<file path="config.mk">
export PLATFORM = ihp-sg13g2
export DESIGN_NAME = game_stage_controller
export DESIGN_NICKNAME = d
export VERILOG_FILES = /design/src/rtl/game_pkg.sv /design/src/rtl/fighter_health.sv /design/src/rtl/game_stage_controller.sv
export SDC_FILE = /design/constraint.sdc
export NUM_CORES = 1
export LEC_CHECK = 0
export BUFFER_PORTS_ARGS = -buffer_cell sg13g2_buf_4
export CAP_MARGIN = 20
export CORE_AREA = 20 20 117 120
export DETAILED_ROUTE_END_ITERATION = 10
export DIE_AREA = 0 0 137 140
export GPL_ROUTABILITY_DRIVEN = 0
export SYNTH_ARGS = -nofsm -noshare
export SYNTH_HDL_FRONTEND = slang
export SYNTH_HIERARCHICAL = 1
export SYNTH_SLANG_ARGS = --single-unit
export TNS_END_PERCENT = 10
</file>
<file path="constraint.sdc">
create_clock -name Clk -period 1.6 [get_ports Clk]
set_input_delay 0.24 -clock Clk [delete_from_list [all_inputs] [get_ports Clk]]
set_output_delay 0.24 -clock Clk [all_outputs]
set_load 0.02 [all_outputs]
</file>
<file path="src/rtl/game_pkg.sv">
// Shared stage encoding, default game constants and small helpers used by
// the stage controller and its per-fighter health blocks.
package game_pkg;

    typedef enum logic [1:0] {
        START  = 2'd0,
        BATTLE = 2'd1,
        WIN    = 2'd2,
        LOSE   = 2'd3
    } stage_t;

    localparam int HEALTH_MAX_DEF    = 5;
    localparam int IFRAMES_DEF       = 32;
    localparam int RESULT_FRAMES_DEF = 180;
    localparam int HEALTH_W          = 3;

    // Bits needed to hold a down-counter that starts at max_val.
    function automatic int cnt_width(input int max_val);
        return (max_val < 1) ? 1 : $clog2(max_val + 1);
    endfunction

    // One-hot flag vector {start, battle, win, lose} for a stage.
    function automatic logic [3:0] stage_flags(input stage_t s);
        logic [3:0] f;
        f = 4'b0000;
        case (s)
            START:   f = 4'b1000;
            BATTLE:  f = 4'b0100;
            WIN:     f = 4'b0010;
            LOSE:    f = 4'b0001;
            default: f = 4'b1000;
        endcase
        return f;
    endfunction

endpackage

</file>
<file path="src/rtl/fighter_health.sv">
// Health and hit-immunity tracking for one fighter, with the thermometer
// mask that drives that fighter's on-screen health bar.
module fighter_health
    import game_pkg::*;
#(
    parameter int HEALTH_MAX = HEALTH_MAX_DEF,
    parameter int IFRAMES    = IFRAMES_DEF
) (
    input  logic                  clk,
    input  logic                  rst_n,
    input  logic                  load,
    input  logic                  active,
    input  logic                  hit,
    input  logic                  frame_tick,
    output logic [HEALTH_W-1:0]   health,
    output logic [HEALTH_MAX-1:0] seg
);

    localparam int IMM_W = cnt_width(IFRAMES);

    logic [IMM_W-1:0] immunity;
    logic             hit_ok;

    // A hit only counts during battle, outside the immunity window, and
    // while there is still health left to take away.
    assign hit_ok = active && hit && (immunity == '0) && (health != '0);

    always_ff @(posedge clk or negedge rst_n) begin
        if (!rst_n) begin
            health   <= HEALTH_W'(HEALTH_MAX);
            immunity <= '0;
        end else if (load) begin
            health   <= HEALTH_W'(HEALTH_MAX);
            immunity <= '0;
        end else if (hit_ok) begin
            health   <= health - HEALTH_W'(1);
            immunity <= IMM_W'(IFRAMES);
        end else if (frame_tick && (immunity != '0)) begin
            immunity <= immunity - IMM_W'(1);
        end
    end

    always_comb begin
        seg = '0;
        if (active) begin
            for (int i = 0; i < HEALTH_MAX; i++) begin
                seg[i] = (int'(health) > i);
            end
        end
    end

endmodule

</file>
<file path="src/rtl/game_stage_controller.sv">
// Top-level game flow: START -> BATTLE -> WIN/LOSE -> START, with frame
// timing derived from VGA vsync and two fighter health trackers.
module game_stage_controller
    import game_pkg::*;
#(
    parameter int HEALTH_MAX    = HEALTH_MAX_DEF,
    parameter int IFRAMES       = IFRAMES_DEF,
    parameter int RESULT_FRAMES = RESULT_FRAMES_DEF
) (
    input  logic                  Clk,
    input  logic                  Reset_n,
    input  logic                  frame_clk,
    input  logic                  start_key,
    input  logic                  player_hit,
    input  logic                  npc_hit,
    output logic                  start_l,
    output logic                  battle_l,
    output logic                  win_l,
    output logic                  lose_l,
    output logic [HEALTH_MAX-1:0] player_health_seg,
    output logic [HEALTH_MAX-1:0] npc_health_seg,
    output logic [HEALTH_W-1:0]   player_health,
    output logic [HEALTH_W-1:0]   npc_health,
    output logic                  game_active
);

    localparam int RES_W = cnt_width(RESULT_FRAMES);

    logic             fc_s1, fc_s2, fc_s3;
    logic             frame_tick;
    logic             key_q, key_d;
    logic             start_edge;
    stage_t           state;
    logic [RES_W-1:0] result_cnt;
    logic             in_battle;
    logic             battle_load;

    // vsync is asynchronous to Clk: two flops to synchronize, a third to
    // remember the previous level for rising-edge detection.
    always_ff @(posedge Clk or negedge Reset_n) begin
        if (!Reset_n) begin
            fc_s1 <= 1'b0;
            fc_s2 <= 1'b0;
            fc_s3 <= 1'b0;
            key_q <= 1'b0;
            key_d <= 1'b0;
        end else begin
            fc_s1 <= frame_clk;
            fc_s2 <= fc_s1;
            fc_s3 <= fc_s2;
            key_q <= start_key;
            key_d <= key_q;
        end
    end

    assign frame_tick  = fc_s2 & ~fc_s3;
    assign start_edge  = key_q & ~key_d;
    assign in_battle   = (state == BATTLE);
    assign battle_load = (state == START) && start_edge;

    // Flags are updated together with the state so they change on the
    // same edge as the stage itself.
    always_ff @(posedge Clk or negedge Reset_n) begin
        if (!Reset_n) begin
            state                                 <= START;
            {start_l, battle_l, win_l, lose_l}    <= stage_flags(START);
            game_active                           <= 1'b0;
            result_cnt                            <= '0;
        end else begin
            case (state)
                START: begin
                    if (start_edge) begin
                        state                              <= BATTLE;
                        {start_l, battle_l, win_l, lose_l} <= stage_flags(BATTLE);
                        game_active                        <= 1'b1;
                    end
                end
                BATTLE: begin
                    if (player_health == '0) begin
                        state                              <= LOSE;
                        {start_l, battle_l, win_l, lose_l} <= stage_flags(LOSE);
                        game_active                        <= 1'b0;
                        result_cnt                         <= RES_W'(RESULT_FRAMES);
                    end else if (npc_health == '0) begin
                        state                              <= WIN;
                        {start_l, battle_l, win_l, lose_l} <= stage_flags(WIN);
                        game_active                        <= 1'b0;
                        result_cnt                         <= RES_W'(RESULT_FRAMES);
                    end
                end
                WIN, LOSE: begin
                    if (start_edge || (result_cnt == '0)) begin
                        state                              <= START;
                        {start_l, battle_l, win_l, lose_l} <= stage_flags(START);
                        game_active                        <= 1'b0;
                    end else if (frame_tick) begin
                        result_cnt <= result_cnt - RES_W'(1);
                    end
                end
                default: begin
                    state                              <= START;
                    {start_l, battle_l, win_l, lose_l} <= stage_flags(START);
                    game_active                        <= 1'b0;
                end
            endcase
        end
    end

    fighter_health #(
        .HEALTH_MAX (HEALTH_MAX),
        .IFRAMES    (IFRAMES)
    ) u_player (
        .clk        (Clk),
        .rst_n      (Reset_n),
        .load       (battle_load),
        .active     (in_battle),
        .hit        (player_hit),
        .frame_tick (frame_tick),
        .health     (player_health),
        .seg        (player_health_seg)
    );

    fighter_health #(
        .HEALTH_MAX (HEALTH_MAX),
        .IFRAMES    (IFRAMES)
    ) u_npc (
        .clk        (Clk),
        .rst_n      (Reset_n),
        .load       (battle_load),
        .active     (in_battle),
        .hit        (npc_hit),
        .frame_tick (frame_tick),
        .health     (npc_health),
        .seg        (npc_health_seg)
    );

endmodule

</file>
<file path="ihp-sg13g2_excerpts/config.mk">
# Some lines of ihp-sg13g2/config.mk
# The design's config.mk overrides what is set with ?=.
export DONT_USE_CELLS += \
sg13g2_lgcp_1 \
sg13g2_sighold \
sg13g2_slgcp_1 \
sg13g2_dfrbp_2
export CORE_MARGIN ?= 17.5
export PLACE_DENSITY ?= 0.65
export MIN_ROUTING_LAYER    ?= Metal2
export MAX_ROUTING_LAYER    ?= Metal5
</file>
<file path="ihp-sg13g2_excerpts/tech.lef">
# Some lines of ihp-sg13g2/lef/sg13g2_tech.lef
LAYER Metal1
  TYPE ROUTING ;
  DIRECTION HORIZONTAL ;
  PITCH 0.42 ;
  WIDTH 0.16 ;
END Metal1
LAYER Metal2
  TYPE ROUTING ;
  DIRECTION VERTICAL ;
  PITCH 0.48 ;
  WIDTH 0.20 ;
END Metal2
LAYER Metal3
  TYPE ROUTING ;
  DIRECTION HORIZONTAL ;
  PITCH 0.42 ;
  WIDTH 0.20 ;
END Metal3
LAYER Metal4
  TYPE ROUTING ;
  DIRECTION VERTICAL ;
  PITCH 0.48 ;
  WIDTH 0.20 ;
END Metal4
LAYER Metal5
  TYPE ROUTING ;
  DIRECTION HORIZONTAL ;
  PITCH 0.42 ;
  WIDTH 0.20 ;
END Metal5
# Some lines of ihp-sg13g2/lef/sg13g2_stdcell.lef
SITE CoreSite
  CLASS CORE ;
  SIZE 0.48 BY 3.78 ;
END CoreSite
</file>
<file path="ihp-sg13g2_excerpts/setRC.tcl">
# Some lines of ihp-sg13g2/setRC.tcl
# Resistance in kohm and capacitance in pF, per um of wire. Final timing uses extracted values instead.
set_layer_rc -layer Metal2 -resistance 2.53519E-03 -capacitance 1.69121E-04
set_layer_rc -layer Metal3 -resistance 1.54329E-03 -capacitance 1.82832E-04
set_layer_rc -layer Metal4 -resistance 6.31424E-04 -capacitance 1.66454E-04
set_layer_rc -layer Metal5 -resistance 6.84051E-04 -capacitance 8.57431E-05
set_wire_rc -signal -resistance 2.07259E-03 -capacitance 1.73072E-04
set_wire_rc -clock -resistance 2.48603E-03 -capacitance 1.44812E-04
</file>
<file path="ihp-sg13g2_excerpts/cells.lib">
/* Excerpt of the cell library that the flow read, with its values unchanged. Cells: for some kinds
   of gate, the type with the most instances after synthesis of run 1. Some cells of the worst setup
   path after synthesis of run 1 are included. Delay tables are given for some arcs of that path,
   cut to the rows and columns near its slews and loads. The other tables are samples, cut to their
   first index points. Other cells, attributes and tables are omitted. */
/* ihp-sg13g2/lib/sg13g2_stdcell_typ_1p20V_25C.lib */
library (sg13g2_stdcell_typ_1p20V_25C) {
  delay_model : table_lookup;
  capacitive_load_unit (1,pf);
  leakage_power_unit : "1pW";
  time_unit : "1ns";
  voltage_unit : "1V";
  nom_temperature : 25;
  nom_voltage : 1.2;
  operating_conditions (sg13g2_stdcell_typ_1p20V_25C) {
    process : 1;
    temperature : 25;
    voltage : 1.2;
  }
  power_lut_template (POWER_7x7ds1) {
    variable_1 : input_transition_time;
    variable_2 : total_output_net_capacitance;
  }
  lu_table_template (TIMING_DELAY_7x7ds1) {
    variable_1 : input_net_transition;
    variable_2 : total_output_net_capacitance;
  }
  power_lut_template (passive_POWER_7x1ds1) {
    variable_1 : input_transition_time;
  }
  cell (sg13g2_a21oi_1) {
    area : 9.072;
    cell_leakage_power : 114.477;
    pin (Y) {
      direction : "output";
      function : "!((A1*A2)+B1)";
      internal_power () {
        related_pin : "B1";
        rise_power (POWER_7x7ds1) {
          index_1 ("0.0186, 0.0966, 0.174");
          index_2 ("0.001, 0.0234, 0.039");
          values ( \
            "0.00220478, 0.00264468, 0.0026041", \
            "0.00214634, 0.00240001, 0.00244723", \
            "0.00229774, 0.00232475, 0.00238325" \
          );
        }
      }
    }
    pin (A1) {
      direction : "input";
      capacitance : 0.00301392;
    }
    pin (A2) {
      direction : "input";
      capacitance : 0.00304949;
    }
    pin (B1) {
      direction : "input";
      capacitance : 0.00287829;
    }
  }
  cell (sg13g2_buf_8) {
    area : 23.5872;
    pin (X) {
      direction : "output";
      function : "A";
      timing () {
        related_pin : "A";
        timing_sense : positive_unate;
        timing_type : combinational;
        cell_fall (TIMING_DELAY_7x7ds1) {
          index_1 ("0.0186, 0.0966");
          index_2 ("0.001, 0.1872");
          values ( \
            "0.0630408, 0.128584", \
            "0.100198, 0.166951" \
          );
        }
      }
    }
    pin (A) {
      direction : "input";
      capacitance : 0.00856578;
    }
  }
  cell (sg13g2_dfrbpq_1) {
    area : 48.9888;
    cell_leakage_power : 510.516;
    pin (Q) {
      direction : "output";
      function : "IQ";
      timing () {
        related_pin : "CLK";
        timing_sense : non_unate;
        timing_type : rising_edge;
        cell_fall (TIMING_DELAY_7x7ds1) {
          index_1 ("0.0186, 0.0966, 0.174");
          index_2 ("0.001, 0.0234");
          values ( \
            "0.154285, 0.209118", \
            "0.191894, 0.246853", \
            "0.217177, 0.272107" \
          );
        }
      }
    }
    pin (CLK) {
      direction : "input";
      capacitance : 0.00276968;
      internal_power () {
        rise_power (passive_POWER_7x1ds1) {
          index_1 ("0.0186, 0.0966, 0.174");
          values ( \
            "0.0110468, 0.0106605, 0.0106869" \
          );
        }
      }
    }
    pin (D) {
      direction : "input";
      capacitance : 0.00141962;
    }
    pin (RESET_B) {
      direction : "input";
      capacitance : 0.00508666;
    }
    ff (IQ,IQN) {
      clear : "RESET_B'";
      clocked_on : "CLK";
      next_state : "D";
    }
  }
  cell (sg13g2_inv_1) {
    area : 5.4432;
    cell_leakage_power : 63.0032;
    pin (Y) {
      direction : "output";
      function : "!(A)";
    }
    pin (A) {
      direction : "input";
      capacitance : 0.00286745;
    }
  }
  cell (sg13g2_nand2_1) {
    area : 7.2576;
    cell_leakage_power : 81.2456;
    pin (Y) {
      direction : "output";
      function : "!(A*B)";
    }
    pin (A) {
      direction : "input";
      capacitance : 0.00288593;
    }
    pin (B) {
      direction : "input";
      capacitance : 0.00297812;
    }
  }
  cell (sg13g2_nor2_1) {
    area : 7.2576;
    cell_leakage_power : 82.9235;
    pin (Y) {
      direction : "output";
      function : "!(A+B)";
    }
    pin (A) {
      direction : "input";
      capacitance : 0.00304068;
    }
    pin (B) {
      direction : "input";
      capacitance : 0.00291906;
    }
  }
  cell (sg13g2_nor2b_1) {
    area : 9.072;
    pin (Y) {
      direction : "output";
      function : "!(A+!B_N)";
      timing () {
        related_pin : "A";
        timing_sense : negative_unate;
        timing_type : combinational;
        cell_rise (TIMING_DELAY_7x7ds1) {
          index_1 ("0.0186, 0.0966");
          index_2 ("0.039, 0.0648");
          values ( \
            "0.258256, 0.406608", \
            "0.293643, 0.442558" \
          );
        }
      }
      timing () {
        related_pin : "B_N";
        timing_sense : positive_unate;
        timing_type : combinational;
        cell_rise (TIMING_DELAY_7x7ds1) {
          index_1 ("0.174, 0.3294, 0.6408, 1.263");
          index_2 ("0.001, 0.0234");
          values ( \
            "0.126989, 0.258726", \
            "0.15766, 0.290193", \
            "0.199678, 0.335331", \
            "0.257633, 0.399417" \
          );
        }
      }
    }
    pin (A) {
      direction : "input";
      capacitance : 0.00292348;
    }
    pin (B_N) {
      direction : "input";
      capacitance : 0.00226593;
    }
  }
}
</file>
# Cells and area after synthesis of run 1, for the excerpt's cell types
# lib_cell n area_um2
set synth_cells_by_type {}
lappend synth_cells_by_type {dfrbpq_1 37 1812.6}
lappend synth_cells_by_type {nand2_1 21 152.4}
lappend synth_cells_by_type {inv_1 20 108.9}
lappend synth_cells_by_type {a21oi_1 17 154.2}
lappend synth_cells_by_type {nor2_1 16 116.1}
lappend synth_cells_by_type {nor2b_1 10 90.7}
lappend synth_cells_by_type {buf_8 1 23.6}
lappend synth_cells_by_type {{other types (23)} 101 1152.1}
lappend synth_cells_by_type {total 223 3610.6}

# Cell delays on the worst setup path before layout of run 1
# OpenSTA, ideal clock, no wires.
dict set report synth_path_start {
  path_type {register to output}
  launch_clock_arrival_ns 0.0000
}
# lib_cell arc edges input_transition_ns fanout load_cap_pF arc_delay_ns
set synth_path_arcs {}
lappend synth_path_arcs {dfrbpq_1 {CLK to Q} {rise to fall} 0.0000 1 0.0084 0.1635}
lappend synth_path_arcs {buf_8 {A to X} {fall to fall} 0.0358 9 0.0231 0.0790}
lappend synth_path_arcs {nor2b_1 {A to Y} {fall to rise} 0.0248 14 0.0391 0.2617}
lappend synth_path_arcs {nor2b_1 {B_N to Y} {rise to rise} 0.3340 2 0.0223 0.2843}
lappend synth_path_arcs {nor2b_1 {B_N to Y} {rise to rise} 0.2008 1 0.0200 0.2441}
dict set report synth_path_end {
  arrival_ns 1.0327
  required_ns 1.3600
  slack_ns 0.3273
}

==> impl_results.md, run 1 <==
- Layout cell share with drive strength beyond 1: between 10% and 20%
- Post-DP HPWL: roughly 4.7 mm
- Max-Cap Viols: 0
- Psw: 1.22 mW
- Chip height: about 140 µm
- Mean Syn Cell Area: between 15 and 20 µm²
- Seq/Total Area, Yosys: 50.2%
- Top cell type's share of synthesized area: around 50%
- Sw frac: roughly 31%
- Syn nets: between 200 and 250
- First-pass DRT Iterations: 4
- Worst-path fanout max: 8
- Row cnt: 25
- Clock Latency Late Sink: roughly 230 ps
- Vias per cell: about 6.2
- Core area: 0.00912 mm²
- IR drop worst, VDD: about 6.3 mV
- Commonest register cell after synthesis: dfrbpq_1
- Relative slew margins: 84.7%
- F_max: between 0.7 and 0.8 GHz
- Post-CTS resize count: 0
- Worst hold slack: around 96 ps
- Final Hold Viols: 0
- Placed instance area: around 0.004 mm²
- Iteration-0 DRC count of the detailed router: 56
- Cts hold-fix bufs: 0
- CTS H-tree depth: 3
- Clock share of power: a little over a tenth
- Max-fanout violation count: 0
- Tapcells: 0
- Post-detailed-route count of antenna-violating nets: 0
- DRC violations left: 0
- Post-Synthesis Cells: 223
- Cell area power density: between 900 and 1000 mW/mm²
- Clock Pin Slew Worst Setup and Hold Paths: 40 ps
- Grt ovf: 0
- Synth area leader: dfrbpq_1
- Total GRT Usage: about 4.6%
- Final #Nets: approximately 280
- Initial Util: between 30% and 40%
- LEAKAGE: between 300 and 400 nW
- Worst Hold Class: in2reg
- Internal: between 2 and 3 mW
- Synth Warn #: 5
- Post-Route Setup TNS: 0 ps
- Pin count of the biggest net entering global routing: 9
- Root buffer cell: buf_4
- Die W: around 140 µm
- Clock sink count: 37
- First-pass GRT wire length: about 9.8 mm
- Die ar.: between 0.015 and 0.02 mm²
- Yosys reg bits: 37
- Critical Path Sink Type: output port
- CTS Buf Count: 9
- Dominant cells by area after synthesis: dfrbpq_1 50%, a21oi_1 4.3%, nand2_1 4.2%, nand3b_1 3.9%, and4_1 3.2%
- Antenna cells: 0
- Startpoint Class: register
- Slew Viols, Final: 0
- # setup viols final: 0
- Wire per inst: 22.3 µm
- Critical path class: reg2out
- Worst slew pin tran: around 380 ps
- Logic gate share of total power: about two fifths
- Area grow syn2layout: 15.8%
- Buffers on Ports: 26
- Metal4 wire length: roughly 53 µm
- Worst EP arrival: ~1200 ps
- Status: finished, final reports clean
- Vias in the first global route: between 1500 and 2000
- Metal3 Routed Length: between 2 and 2.5 mm
- WP data required: 1360 ps
- RSZ-0062 raised after global routing: false
- Via count: around 1700
- Cell Area, Synth: 0.00361 mm²
- DRT Wirelength: about 6.0 mm
- Wl on Metal2: roughly 3.5 mm
- Ports: 27
- Unique cell type count in the Yosys netlist: 30
- Max Clock Skew: 1.85 ps
- Max clock buf depth: 2
- Fin area: 0.00418 mm²
- Reg power frac: about half
- Minimum clock period: 1400 ps
- Initial antenna violation count: 0
- CTS tree: built
- Post-route setup slack: 200 ps
- Post-CTS setup buffers: 0
- Final period util: between 80% and 90%
- Worst slack, placed: ~260 ps
## worst max-delay path, cell delays in order (launching register included)
cell      delay (ps)
dfrbpq_1         220
nor2b_2          220
buf_1            130
nor2b_1          130
nor2b_1          130
buf_4            110
## flip-flops by register name, indices dropped and copies added (netlist names)
signal             flops
result_cnt             8
u_npc/immunity         6
u_player/immunity      6
u_npc/health           3
u_player/health        3
state                  2
fc_s1                  1
fc_s2                  1
fc_s3                  1
game_active            1
key_d                  1
key_q                  1
lose_l                 1
start_l                1
win_l                  1
## kinds of logic (layout without fill, tap and decap cells)
| logic type | count (synthesis) | count (layout) | share of synthesized area (%) |
|---|---|---|---|
| AND/OR/NAND/NOR | 117 | 117 | 32.0 |
| flip-flops | 37 | 37 | 50.2 |
| multiplexers | 3 | 3 | 1.51 |
| buffers and inverters | 26 | 73 | 4.87 |
| AO/OA/AOI/OAI | 40 | 40 | 11.5 |
## metrics by stage
step	util (%)	std cells	total power, mW
CTS	45.8	270	3.98
floorplan	-	223	2.93
detailed placement	44.2	258	3.55
global placement	44.2	258	3.53
finish	45.9	270	3.94
global route	45.9	270	4.19
## area by class of cell
class | instances | area (µm²)
Timing Repair Buffer | 41 | 486
Fill cell | 569 | 4940
Inverter | 20 | 109
Sequential cell | 37 | 1810
Clock inverter | 3 | 16.3
Clock buffer | 9 | 131
Multi-Input combinational cell | 160 | 1630
## power by group through the flow
| stage | clock network, mW | logic (mW) | registers, mW |
|---|---|---|---|
| final | 0.422 | 1.50 | 2.01 |
| after CTS | 0.437 | 1.53 | 2.02 |
| after floorplan | 0 | 0.949 | 1.98 |
| after global routing | 0.474 | 1.66 | 2.06 |
| after detailed placement | 0 | 1.52 | 2.03 |
| after global placement | 0 | 1.51 | 2.03 |
## path summary, 6_finish.rpt
check | from | end | slack (ps) | cells after the start
max in group asynchronous | Reset_n | result_cnt[2] | 1090 | 2
max | state[0] | player_health_seg[4] | 200 | 5
min in group asynchronous | Reset_n | u_npc/health[0] | 210 | 1
min | frame_clk | fc_s1 | 100 | 1
min reg2reg | fc_s1 | fc_s2 | 200 | 0
max reg2reg | state[1] | result_cnt[3] | 230 | 6
## routing by layer
| layer | GRT usage [%] | up-vias | share of wire, % |
|---|---|---|---|
| Metal1 | - | 907 | - |
| Metal2 | 11.8 | 744 | 58 |
| Metal3 | 7.07 | 18 | 41 |
| Metal4 | 0 | 0 | 0.88 |
| Metal5 | 0 | - | 0 |
## layout by cell type, fill, tap and decap left out, types with 4 or more instances in the layout
master / count
nand2b_1: 11
nand3b_1: 11
dfrbpq_1: 37
and4_1: 8
nor3_1: 8
inv_1: 23
nand4_1: 4
nor2_1: 16
and2_1: 6
nand3_1: 6
buf_1: 15
buf_4: 35
a221oi_1: 7
nand2_1: 21
nor2b_1: 9
a21oi_1: 17
nor4_1: 4
o21ai_1: 12
## Yosys cell counts, types with 2 or more instances
cell type,number
nand2_1,21
nor2b_1,10
nand4_1,4
o21ai_1,12
and2_2,2
buf_1,4
nand3_1,6
mux2_1,3
inv_1,20
nand3b_1,11
and2_1,6
dfrbpq_1,37
nor4_1,4
nor4_2,3
nor3_1,8
and4_1,8
a22oi_1,2
a21oi_1,17
or2_1,3
a221oi_1,7
nor2_1,16
nand2b_1,11
Note: power is estimated with default switching activity, not from simulation.
==> inputs of run 2 (changes only) <==
CORE_AREA = 20 20 105 108   (was 20 20 117 120)
DIE_AREA = 0 0 125 128   (was 0 0 137 140)
PLACE_DENSITY = 0.73   (was not set)
==> run 2 against run 1 <==
Compared with the run above:
- die area fell by 17%
- clock power fell by 1%
- sequential power about the same
- clock skew grew 1.7 ps
- sequential share of layout area down 0.094 points
- critical endpoint unchanged
- cell count increased by 0.37%
- via count shrank 1.5%
- fmax is 2.6% lower
- combinational power about the same
- flip-flop and latch count unchanged
- critical path type unchanged
- setup slack worse by 37 ps
- worst hold slack better by 5.5 ps
==> impl_results.md, run 2 (synthesis results as in run 1) <==
- Status: finished, final reports clean
- Relative slew margins: between 80 and 90%
- Worst path depth: 5
- Die W: between 100 and 150 µm
- Buffers on Ports: 26
- DRT Wirelength: between 5 and 6 mm
- RSZ-0062 raised after global routing: false
- Post-DP HPWL: around 4.6 mm
- Worst slew pin tran: 341 ps
- First-pass GRT wire length: 9.90 mm
- F_max: just under 0.7 GHz
- Worst Hold Class: in2reg
- Metal2 GRT Util: 14.9%
- Root buffer cell: buf_4
- Max clock buf depth: 2
- Minimum clock period: 1440 ps
- Max-Cap Viols: 0
- Critical Path Sink Type: output port
- Wire per inst: around 22 µm
- CP max stage delay: 230 ps
- Worst EP arrival: 1200 ps
- Initial antenna violation count: 0
- Slew Viols, Final: 0
- Post-CTS setup buffers: 0
- Final Hold Viols: 0
- Hold depth: 1
- WP data required: around 1400 ps
- CTS Buf Count: 9
- Worst hold slack: just over 100 ps
- # setup viols final: 0
- Worst r2r src: result_cnt[0]
- Biggest regs: result_cnt (8), u_npc/immunity (6), u_player/immunity (6)
- Iteration-0 DRC count of the detailed router: a little under 90
- Grt ovf: 0
- Most frequent cells in the layout: 37 x dfrbpq_1, 35 x buf_4, 23 x inv_1
- Critical path class: reg2out
- Area grow syn2layout: 16.0%
- Clock sink count: 37
- Ports: 27
- Via count: approximately 1600
- Cts hold-fix bufs: 0
- R2R depth: 5
- Hold path startpoint: frame_clk
- Total GRT Usage: approximately 5.5%
- Post-CTS resize count: 0
- Vias in the first global route: between 1500 and 2000
- Core area: 0.00703 mm²
- Worst-path fanout max: 7
- Fillers: roughly 380
- Clock Pin Slew Worst Setup and Hold Paths: 40 ps
- CTS tree: built
- Cell area power density: 938 mW/mm²
- Max Clock Skew: 3.54 ps
- Post-detailed-route count of antenna-violating nets: 0
- CP Cell Sequence: nor2b_1 -> buf_2 -> nor2b_1 -> nor2b_1 -> buf_4
- Register name with the most flops: result_cnt
- Post-Route Setup TNS: 0 ps
- CP delay by family, top: simple AND/OR/NAND/NOR gates
- Max-fanout violation count: 0
- Initial Util: about half
- Final period util: between 80% and 90%
- Antenna cells: 0
- CP most frequent cell: nor2b_1
- Chip height: 128 µm
- LEAKAGE: roughly 200 nW
- CTS H-tree depth: 3
- First-pass DRT Iterations: 4
- Row cnt: 22
- Max FFs per register: 8
- Startpoint Class: register
- Grt Metal4 use: 0%
- Clock Latency Late Sink: approximately 220 ps
- Critical path origin: state[0]
- Final #Nets: between 200 and 300
- Commonest non-fill, non-tap cell in the layout: dfrbpq_1
- Pin count of the biggest net entering global routing: 9
- IR drop worst, VDD: 9.62 mV
- Layout cell share with drive strength beyond 1: 17.3%
- CP Buf/Inv Count: 2
- GR peak layer: Metal2
- Tapcells: 0
- Crit path max-delay cell type: nor2b_1
- DRC violations left: 0
- Die ar.: between 0.015 and 0.02 mm²
- Metal3 GRT Util: 7.92%
- Vias per cell: between 6 and 7
## run 2: worst paths after layout
| kind | end | slack [ps] |
|---|---|---|
| min in group asynchronous | u_npc/immunity[3] | 210 |
| max in group asynchronous | game_active | 940 |
| hold reg to reg | fc_s2 | 200 |
| setup reg to reg | result_cnt[2] | 370 |
| hold / removal | fc_s1 | 100 |
| setup / recovery | player_health_seg[4] | 160 |
## run 2: power by group
part	internal [mW]	switching (mW)
Sequential	1.76	0.258
Clock	0.211	0.206
Combinational	0.745	0.755
Total	2.71	1.22
## run 2: through the flow
step	instance area [µm²]	worst slack, ps	total power, mW	cells	util (%)
floorplan	3610	327	2.93	223	-
global placement	4040	403	3.53	259	57.5
detailed placement	4040	381	3.55	259	57.5
CTS	4190	135	3.97	271	59.6
global route	4190	3.25	4.18	271	59.6
finish	4190	162	3.93	271	59.6
## run 2: per-layer routing
metal   vias to the layer above  wire [µm]
Metal5                        -          0
Metal2                      726       3360
Metal3                       11       2440
Metal1                      907          -
Metal4                        0         50
## run 2: layout make-up
type | count | area, µm² | area share [%]
repair buffers | 42 | 499 | 11.9
clock inverters | 3 | 16.3 | 0.390
inverters | 20 | 109 | 2.60
clock buffers | 9 | 131 | 3.12
flip-flops and latches | 37 | 1810 | 43.3
multi-input cells | 160 | 1620 | 38.7
==> inputs of run 3 (changes only) <==
--- a/config.mk
+++ b/config.mk
@@ -9,4 +9,5 @@
 export CAP_MARGIN = 20
 export CORE_AREA = 20 20 105 108
+export CTS_BUF_LIST = sg13g2_buf_16
 export DETAILED_ROUTE_END_ITERATION = 10
 export DIE_AREA = 0 0 125 128
==> constraint.sdc (replaced) <==
create_clock -name Clk -period 1.6 [get_ports Clk]
set_input_delay 0.08 -clock Clk [delete_from_list [all_inputs] [get_ports Clk]]
set_output_delay 0.08 -clock Clk [all_outputs]
set_load 0.02 [all_outputs]
==> run 3 against run 2 <==
Compared with the run above:
- cell count increased by 0.74%
- via count increased by 3.0%
- sequential share of layout area decreased by 3.0 points
- clock power increased to 2.7 times the previous value
- die area unchanged
- clock skew decreased by 2.2 ps
- fmax increased by 20%
- largest cell class unchanged
- highest routed layer unchanged
==> impl_results.md, run 3 (synthesis results as in run 1) <==
- Total GRT Usage: 5.79%
- Final period util: 74.8%
- Via count: around 1700
- Max-fanout violation count: 0
- Worst EP arrival: around 1200 ps
- Ports: 27
- Critical path class: reg2reg
- Clock sink count: 37
- Biggest regs: result_cnt (8), u_npc/immunity (6), u_player/immunity (6)
- Buffers on Ports: 26
- RSZ-0062 raised after global routing: false
- Most frequent cells in the layout: 37 x dfrbpq_1, 26 x buf_4, 23 x inv_1
- CTS tree: built
- CP Cell Sequence: nor4_2 -> a221oi_1 -> buf_1 -> and4_1 -> a221oi_1
- Startpoint Class: register
- Worst slew pin tran: 281 ps
- Vias in the first global route: 1648
- Post-CTS setup buffers: 0
- Post-DP HPWL: between 4 and 5 mm
- Crit path max-delay cell type: a221oi_1
- DRT Wirelength: approximately 6.3 mm
- Grt ovf: 0
- Register name with the most flops: result_cnt
- Worst Hold Class: in2async
- Antenna cells: 0
- GR peak layer: Metal2
- IR drop worst, VDD: roughly 6.7 mV
- Chip height: approximately 130 µm
- Clock Latency Late Sink: 160 ps
- Max FFs per register: 8
- Initial Util: about 51%
- Max-Cap Viols: 0
- Die ar.: ~0.016 mm²
- Die W: about 130 µm
- Final #Nets: 278
- Worst-path fanout max: 8
- Max clock buf depth: 2
- Commonest non-fill, non-tap cell in the layout: dfrbpq_1
- Post-detailed-route count of antenna-violating nets: 0
- First-pass GRT wire length: a little over 10 mm
- Metal2 GRT Util: roughly 16%
- Wire per inst: 23.0 µm
- Final Hold Viols: 0
- Grt Metal4 use: 0%
- WP data required: around 1600 ps
- Fin area: about 0.0045 mm²
- Slew Viols, Final: 0
- Worst hold slack: roughly 130 ps
- CP most frequent cell: a221oi_1
- Layout cell share with drive strength beyond 1: approximately 16%
- Max Clock Skew: about 1.3 ps
- Area grow syn2layout: 24.5%
- R2R depth: 5
- # setup viols final: 0
- Crit Reg-Reg Endpoint: result_cnt[7]
- LEAKAGE: between 150 and 200 nW
- F_max: roughly 0.84 GHz
- Minimum clock period: roughly 1200 ps
- Pin count of the biggest net entering global routing: 9
- Metal3 GRT Util: under 10%
- Root buffer cell: buf_16
- Vias per cell: a little over 6
- First-pass DRT Iterations: 4
- Initial antenna violation count: 0
- Iteration-0 DRC count of the detailed router: 84
- Post-Route Setup TNS: 0 ps
- Worst r2r src: result_cnt[0]
- CTS H-tree depth: 3
- Core area: ~0.007 mm²
- Critical Path Sink Type: register
- Status: finished, final reports clean
- Row cnt: 22
- DRC violations left: 0
- Tapcells: 0
- Worst reg2reg setup slack: between 400 and 500 ps
- Relative slew margins: just under 90%
- Placed instance area: between 0.004 and 0.005 mm²
- CP max stage delay: between 200 and 300 ps
- Clock Pin Slew Worst Setup and Hold Paths: 20 ps
- Cell area power density: around 1000 mW/mm²
- CTS Buf Count: 9
run 3: worst max-delay path: cells and delay by family (launching register included):
family,cells,cell delay [ps]
compound gates,2,310
buf+inv,1,210
flops,1,260
simple gates,2,290
run 3: how the worst max path moves through the flow:
| stage | from | endpoint |
|---|---|---|
| after floorplan | state[1] | u_npc/health[1] |
| after global placement | key_q | u_npc/immunity[5] |
| after detailed placement | fc_s2 | u_npc/immunity[4] |
| after CTS | fc_s2 | u_npc/immunity[4] |
| after global routing | fc_s2 | u_player/immunity[4] |
| final | result_cnt[0] | result_cnt[7] |
run 3: what timing repair did:
action,CTS,global route
hold buffers,0,2
gates resized for setup,0,0
hold endpoints to repair,0,2
run 3: stage by stage:
step	setup WS, ps	util (%)	total power [mW]	cells
6_report	404	64.0	4.67	273
3_5_place_dp	426	57.5	3.56	259
4_1_cts	415	63.5	4.71	271
5_1_grt	296	64.0	4.93	273
2_1_floorplan	486	-	2.93	223
3_3_place_gp	455	57.5	3.52	259
run 3: power by group:
group | internal (mW) | switching, mW | total (mW)
logic | 0.742 | 0.762 | 1.50
registers | 1.76 | 0.275 | 2.04
clock network | 0.821 | 0.312 | 1.13
total | 3.33 | 1.35 | 4.67
run 3: cell type report:
class | count | area (µm²)
clock inverters | 3 | 16.3
fillers | 373 | 2530
clock buffers | 9 | 408
multi-input cells | 160 | 1620
inverters | 20 | 109
flip-flops and latches | 37 | 1810
repair buffers | 44 | 528
run 3: routing by layer:
layer | vias up | wire, µm | part of all wire [%]
Metal4 | 0 | 161 | 2.6
Metal2 | 753 | 3600 | 57
Metal3 | 27 | 2530 | 40
Metal1 | 914 | - | -
Metal5 | - | 0 | 0
